<file path="config.mk">
export PLATFORM = ihp-sg13g2
export DESIGN_NAME = jtbubl_gfx_romrq
export DESIGN_NICKNAME = d
export VERILOG_FILES = /design/src/rtl/jtbubl_pkg.sv /design/src/rtl/jtbubl_romrq_entry.sv /design/src/rtl/jtbubl_gfx_romrq.sv
export SDC_FILE = /design/constraint.sdc
export NUM_CORES = 1
export LEC_CHECK = 0
export BUFFER_PORTS_ARGS = -buffer_cell sg13g2_buf_4
export CORE_UTILIZATION = 55
export CTS_CLUSTER_DIAMETER = 80
export DETAILED_ROUTE_END_ITERATION = 8
export PLACE_DENSITY_LB_ADDON = 0.05
export SLEW_MARGIN = 20
export SYNTH_ARGS = -nofsm -noshare
export SYNTH_HDL_FRONTEND = slang
export SYNTH_HIERARCHICAL = 1
export SYNTH_SLANG_ARGS = --single-unit
</file>
<file path="constraint.sdc">
create_clock -name clk -period 5.09 [get_ports clk]
set_clock_uncertainty 0.15 [all_clocks]
set_input_delay 1.2725 -clock clk [delete_from_list [all_inputs] [get_ports clk]]
set_output_delay 1.2725 -clock clk [all_outputs]
set_load 0.02 [all_outputs]
</file>
<file path="src/rtl/jtbubl_pkg.sv">
// jtbubl_pkg: shared widths, fetch FSM states and cache-entry layout for the GFX ROM requester
package jtbubl_pkg;
  localparam int ROM_AW = 18;
  localparam int SDRAM_AW = 22;
  typedef enum logic [1:0] {IDLE, REQ, BEAT0, BEAT1} state_t;
  typedef struct packed {
    logic valid;
    logic [ROM_AW-2:0] tag;
    logic [31:0] data;
  } entry_t;
endpackage

</file>
<file path="src/rtl/jtbubl_romrq_entry.sv">
// jtbubl_romrq_entry: one cached long with its tag, valid bit and tag compare
module jtbubl_romrq_entry
  import jtbubl_pkg::*;
(
  input  logic              clk,
  input  logic              rst,
  input  logic              i_we,
  input  logic [ROM_AW-2:0] i_tag,
  input  logic [31:0]       i_data,
  input  logic [ROM_AW-2:0] i_cmp,
  output logic              o_match,
  output logic [31:0]       o_data
);
  entry_t r_e;
  always_ff @(posedge clk or posedge rst)
    if (rst) r_e <= '0;
    else if (i_we) r_e <= {1'b1, i_tag, i_data};
  assign o_match = r_e.valid && r_e.tag == i_cmp;
  assign o_data = r_e.data;
endmodule

</file>
<file path="src/rtl/jtbubl_gfx_romrq.sv">
// jtbubl_gfx_romrq: GFX ROM long cache that fetches two SDRAM words per miss
// JTBUBL_ROMRQ_2WAY_EN selects a two-entry LRU cache instead of a single entry
module jtbubl_gfx_romrq
  import jtbubl_pkg::*;
#(
  parameter logic [SDRAM_AW-1:0] BASE = 22'h0
) (
  input  logic                rst,
  input  logic                clk,
  input  logic                rom_cs,
  input  logic [ROM_AW-1:0]   rom_addr,
  output logic [31:0]         rom_data,
  output logic                rom_ok,
  output logic                sdram_req,
  output logic [SDRAM_AW-1:0] sdram_addr,
  input  logic                sdram_ack,
  input  logic                data_rdy,
  input  logic [15:0]         sdram_din
);
  state_t r_st;
  logic [ROM_AW-2:0] r_req_tag;
  logic [15:0] r_buf;
  logic w_fill;
  logic [31:0] w_fill_data;
  assign w_fill = r_st == BEAT1 && data_rdy;
  assign w_fill_data = {sdram_din, r_buf};
`ifdef JTBUBL_ROMRQ_2WAY_EN
  logic [1:0] w_match, w_hit, w_we;
  logic [31:0] w_data [2];
  logic r_lru, r_last, w_victim;
  for (genvar i = 0; i < 2; i++) begin : g_way
    jtbubl_romrq_entry u_entry (
      .clk(clk), .rst(rst), .i_we(w_we[i]), .i_tag(r_req_tag), .i_data(w_fill_data),
      .i_cmp(rom_addr[ROM_AW-1:1]), .o_match(w_match[i]), .o_data(w_data[i])
    );
  end
  assign w_hit = {2{rom_cs}} & w_match;
  // a hit in the fill cycle protects the hit entry from eviction
  assign w_victim = w_hit[0] ? 1'b1 : w_hit[1] ? 1'b0 : r_lru;
  assign w_we = {w_fill & w_victim, w_fill & ~w_victim};
  assign rom_ok = |w_hit;
  assign rom_data = w_hit[0] ? w_data[0] : w_hit[1] ? w_data[1] : w_data[r_last];
  always_ff @(posedge clk or posedge rst)
    if (rst) begin
      r_lru <= 1'b0;
      r_last <= 1'b0;
    end else if (w_fill) begin
      r_lru <= ~w_victim;
      r_last <= w_victim;
    end else if (rom_ok) r_lru <= w_hit[0];
`else
  logic w_match;
  jtbubl_romrq_entry u_entry (
    .clk(clk), .rst(rst), .i_we(w_fill), .i_tag(r_req_tag), .i_data(w_fill_data),
    .i_cmp(rom_addr[ROM_AW-1:1]), .o_match(w_match), .o_data(rom_data)
  );
  assign rom_ok = rom_cs & w_match;
`endif
  always_ff @(posedge clk or posedge rst)
    if (rst) begin
      r_st <= IDLE;
      r_req_tag <= '0;
      r_buf <= '0;
      sdram_req <= 1'b0;
      sdram_addr <= BASE;
    end else
      case (r_st)
        IDLE: if (rom_cs && !rom_ok) begin
          r_req_tag <= rom_addr[ROM_AW-1:1];
          sdram_addr <= BASE + {{(SDRAM_AW-ROM_AW){1'b0}}, rom_addr};
          sdram_req <= 1'b1;
          r_st <= REQ;
        end
        REQ: if (sdram_ack) begin
          sdram_req <= 1'b0;
          r_st <= BEAT0;
        end
        BEAT0: if (data_rdy) begin
          r_buf <= sdram_din;
          r_st <= BEAT1;
        end
        BEAT1: if (data_rdy) r_st <= IDLE;
        default: r_st <= IDLE;
      endcase
endmodule
</file>
==> results.cfg <==
[clocking]
post_cts_resized = 0
postCtsSetupBuffers = 0
clk_latency_ns = 0.33
clk_path_buf_depth = 2
hold_buffers = 0
cts_tree = done
clkTransAtPathRegs_ns = 0.04
cts_made_buffers = 17
htree_levels = 4
clk_root_buffer_cell = buf_4
clock-sinks = 87

[power_and_ir_drop]
ir_worst_vdd_mv = 5.49
leakagePower_nw = 286
powerDensity_nw_per_um2 = 329

[global_route]
antenna_found_initial = 0
gr-total-overflow = 0
grt_pass1_vias = 2357
grt_util_all_layers_pct = 7.04
grt_pass1_wl_mm = 16.3
grt_max_degree = 17

[critical_path]
rrSetupSlack_ns = 3.13
critical_path_class = in -> out
r2r_cells = 9
end_kind = output pin
cp_slowest_cell = nor4_1
rr_endpoint = r_req_tag[13]$_DFFE_PP0P_
cpPeakStageDelay_ns = 0.16
crit_path_cell_trace = buf_4 -> xor2_1 -> nor4_1 -> nand3_1 -> nor4_2 -> and2_1 -> buf_4
cp_max_fo = 2
required_ns = 3.67
arrival_ns = 2.14
start_kind = input pin
path_common_cell = buf_4
rr_startpoint = u_entry/r_e[38]$_DFFE_PP0P_

[timing]
slew_violations = 0
setup_slack_ns = 1.52
clock.fmax_mhz = 280
finalSetupViolations = 0
fin_crit_sh_pct = 70.1
rsz0062_at_grt = false
drv_fanout = 1
hold_viol = 0
fin_hold_ws_ns = 0.155
finalSetupTns_ns = 0
worst_slew_pin_slew_ns = 0.368
fin_crit_ns = 3.57
slew_headroom_pct = 85.3

[routing]
wl_mm = 10.2
drt-initial-drc-count = 99
avgRoutedWirePerCell_um = 28.8
viasPerCell = 5.76
drc = 0
first_pass_iters = 4
final_antenna_net_count = 0
via_count = 2052

[yosys]
syn_inst = 259
ys_warn_count = 4
synth_top_area_share_pct = 64.2
synthDistinctLibCells = 26
netlist_area_um2 = 6640
post-synth-top-area-cell = dfrbpq_1
syn_avg_cell_area_um2 = 25.6
ys_ff_latch = 87
ys_seq_area_share_pct = 64.2
yosys-top-cells-area = dfrbpq_1 (64%), mux2_1 (22%), buf_1 (4.0%)
ys.flop_type = dfrbpq_1

[floorplan]
die_x_um = 145
die_h_um = 145
ios = 95
die-area_um2 = 21000
fp-row-count = 28
start_util_pct = 57.3
core_area_um2 = 11600
taps = 0

[hold_path]
min_path_cells = 2
min-delay-start = sdram_req$_DFFE_PP0P_
hold_path.class = reg -> reg
holdPathEnd = sdram_req$_DFFE_PP0P_

[cells_and_area]
drive_above_1_share_pct = 31.5
fin_util_pct = 70.8
nets = 388
syn2layout_area_growth_pct = 23.5
n_fill_cell = 476
n_antenna_cell = 0

[place]
hpwlAfterDp_mm = 8.13
port-buffer-count = 90
gp_congestion = 0.492
dpl_worst_slack_ns = 1.50

[flow_run]
maxCapViolations = 0

[status]
status = complete, but fails checks
violations = max-fanout violations
power breakdown:
part / internal, mW / switching [mW]
clock: 0.242 / 0.168
sequential: 1.39 / 0.136
combinational: 0.462 / 0.292
sequential cells by signal, summed over array words and instances (netlist names):
| signal | cells |
|---|---|
| u_entry/o_data | 32 |
| u_entry/r_e | 18 |
| r_req_tag | 17 |
| r_buf | 16 |
| r_st | 2 |
| sdram_addr | 1 |
| sdram_req | 1 |
critical path, delay by kind of cell:
| kind | cells | cell delay (ns) |
|---|---|---|
| and+or+nand+nor | 4 | 0.61 |
| buffers and inverters | 2 | 0.16 |
| xor gates and xnor gates | 1 | 0.09 |
worst max-delay path by stage:
stage / startpoint / endpoint / cells past startpoint
detailed placement: rom_addr[7] / rom_ok / 7
finish: rom_addr[7] / rom_ok / 7
global placement: rom_addr[7] / rom_ok / 7
global route: rom_addr[7] / rom_ok / 7
CTS: rom_addr[7] / rom_ok / 7
floorplan: rom_addr[7] / rom_ok / 5
synthesized netlist by cell type, types with 2 or more instances:
| master | count |
|---|---|
| nand3_1 | 2 |
| mux2_1 | 82 |
| nand4_1 | 3 |
| nor2_1 | 2 |
| buf_8 | 2 |
| a21oi_1 | 2 |
| inv_1 | 4 |
| buf_1 | 37 |
| xnor2_1 | 13 |
| xor2_1 | 4 |
| dfrbpq_1 | 87 |
| nand2_1 | 3 |
| buf_2 | 5 |
cell type report:
class | count | area [um^2] | area share (%)
Timing Repair Buffer | 113 | 1470 | 18.0
Clock buffer | 17 | 392 | 4.78
Multi-Input combinational cell | 122 | 1970 | 24.1
Tie cell | 4 | 29.0 | 0.354
Inverter | 4 | 21.8 | 0.265
Clock inverter | 9 | 49.0 | 0.597
Sequential cell | 87 | 4260 | 52.0
stage by stage:
stage | instances | power [mW] | instance area (um^2)
floorplan | 262 | 2.01 | 6660
global placement | 330 | 2.29 | 7760
detailed placement | 330 | 2.31 | 7760
CTS | 356 | 2.72 | 8200
global route | 356 | 2.82 | 8200
finish | 356 | 2.69 | 8200
cells in the final DEF, fill, tap and decap left out, types with 2 or more instances in the layout:
cell / n
buf_4: 91
dfrbpq_1: 87
mux2_1: 82
buf_1: 23
buf_8: 16
inv_1: 13
xnor2_1: 13
tielo: 4
xor2_1: 4
nand2_1: 3
nand4_1: 3
nand3_1: 2
a21oi_1: 2
nor2_1: 2
layer usage:
metal   part of all wire [%]  wire length [um]  track usage (%)  vias up
Metal2                    55              5600             18.3      925
Metal4                   1.3               130                0        0
Metal5                     0                 0                0        -
Metal3                    44              4510             10.8       18
Metal1                     -                 -                -     1109
cells by family (layout without fill, tap and decap cells):
logic type / count (synthesis) / count (layout) / share of synthesized area, %
DFF: 87 / 87 / 64.2
muxes: 83 / 83 / 22.7
buffers and inverters: 49 / 143 / 5.98
and+or+nand+nor: 18 / 18 / 2.73
xor gates and xnor gates: 17 / 17 / 3.72
AOI/OAI and AO/OA: 4 / 4 / 0.573
other: 1 / 4 / 0.109
Power figures use the tool's default switching activity.
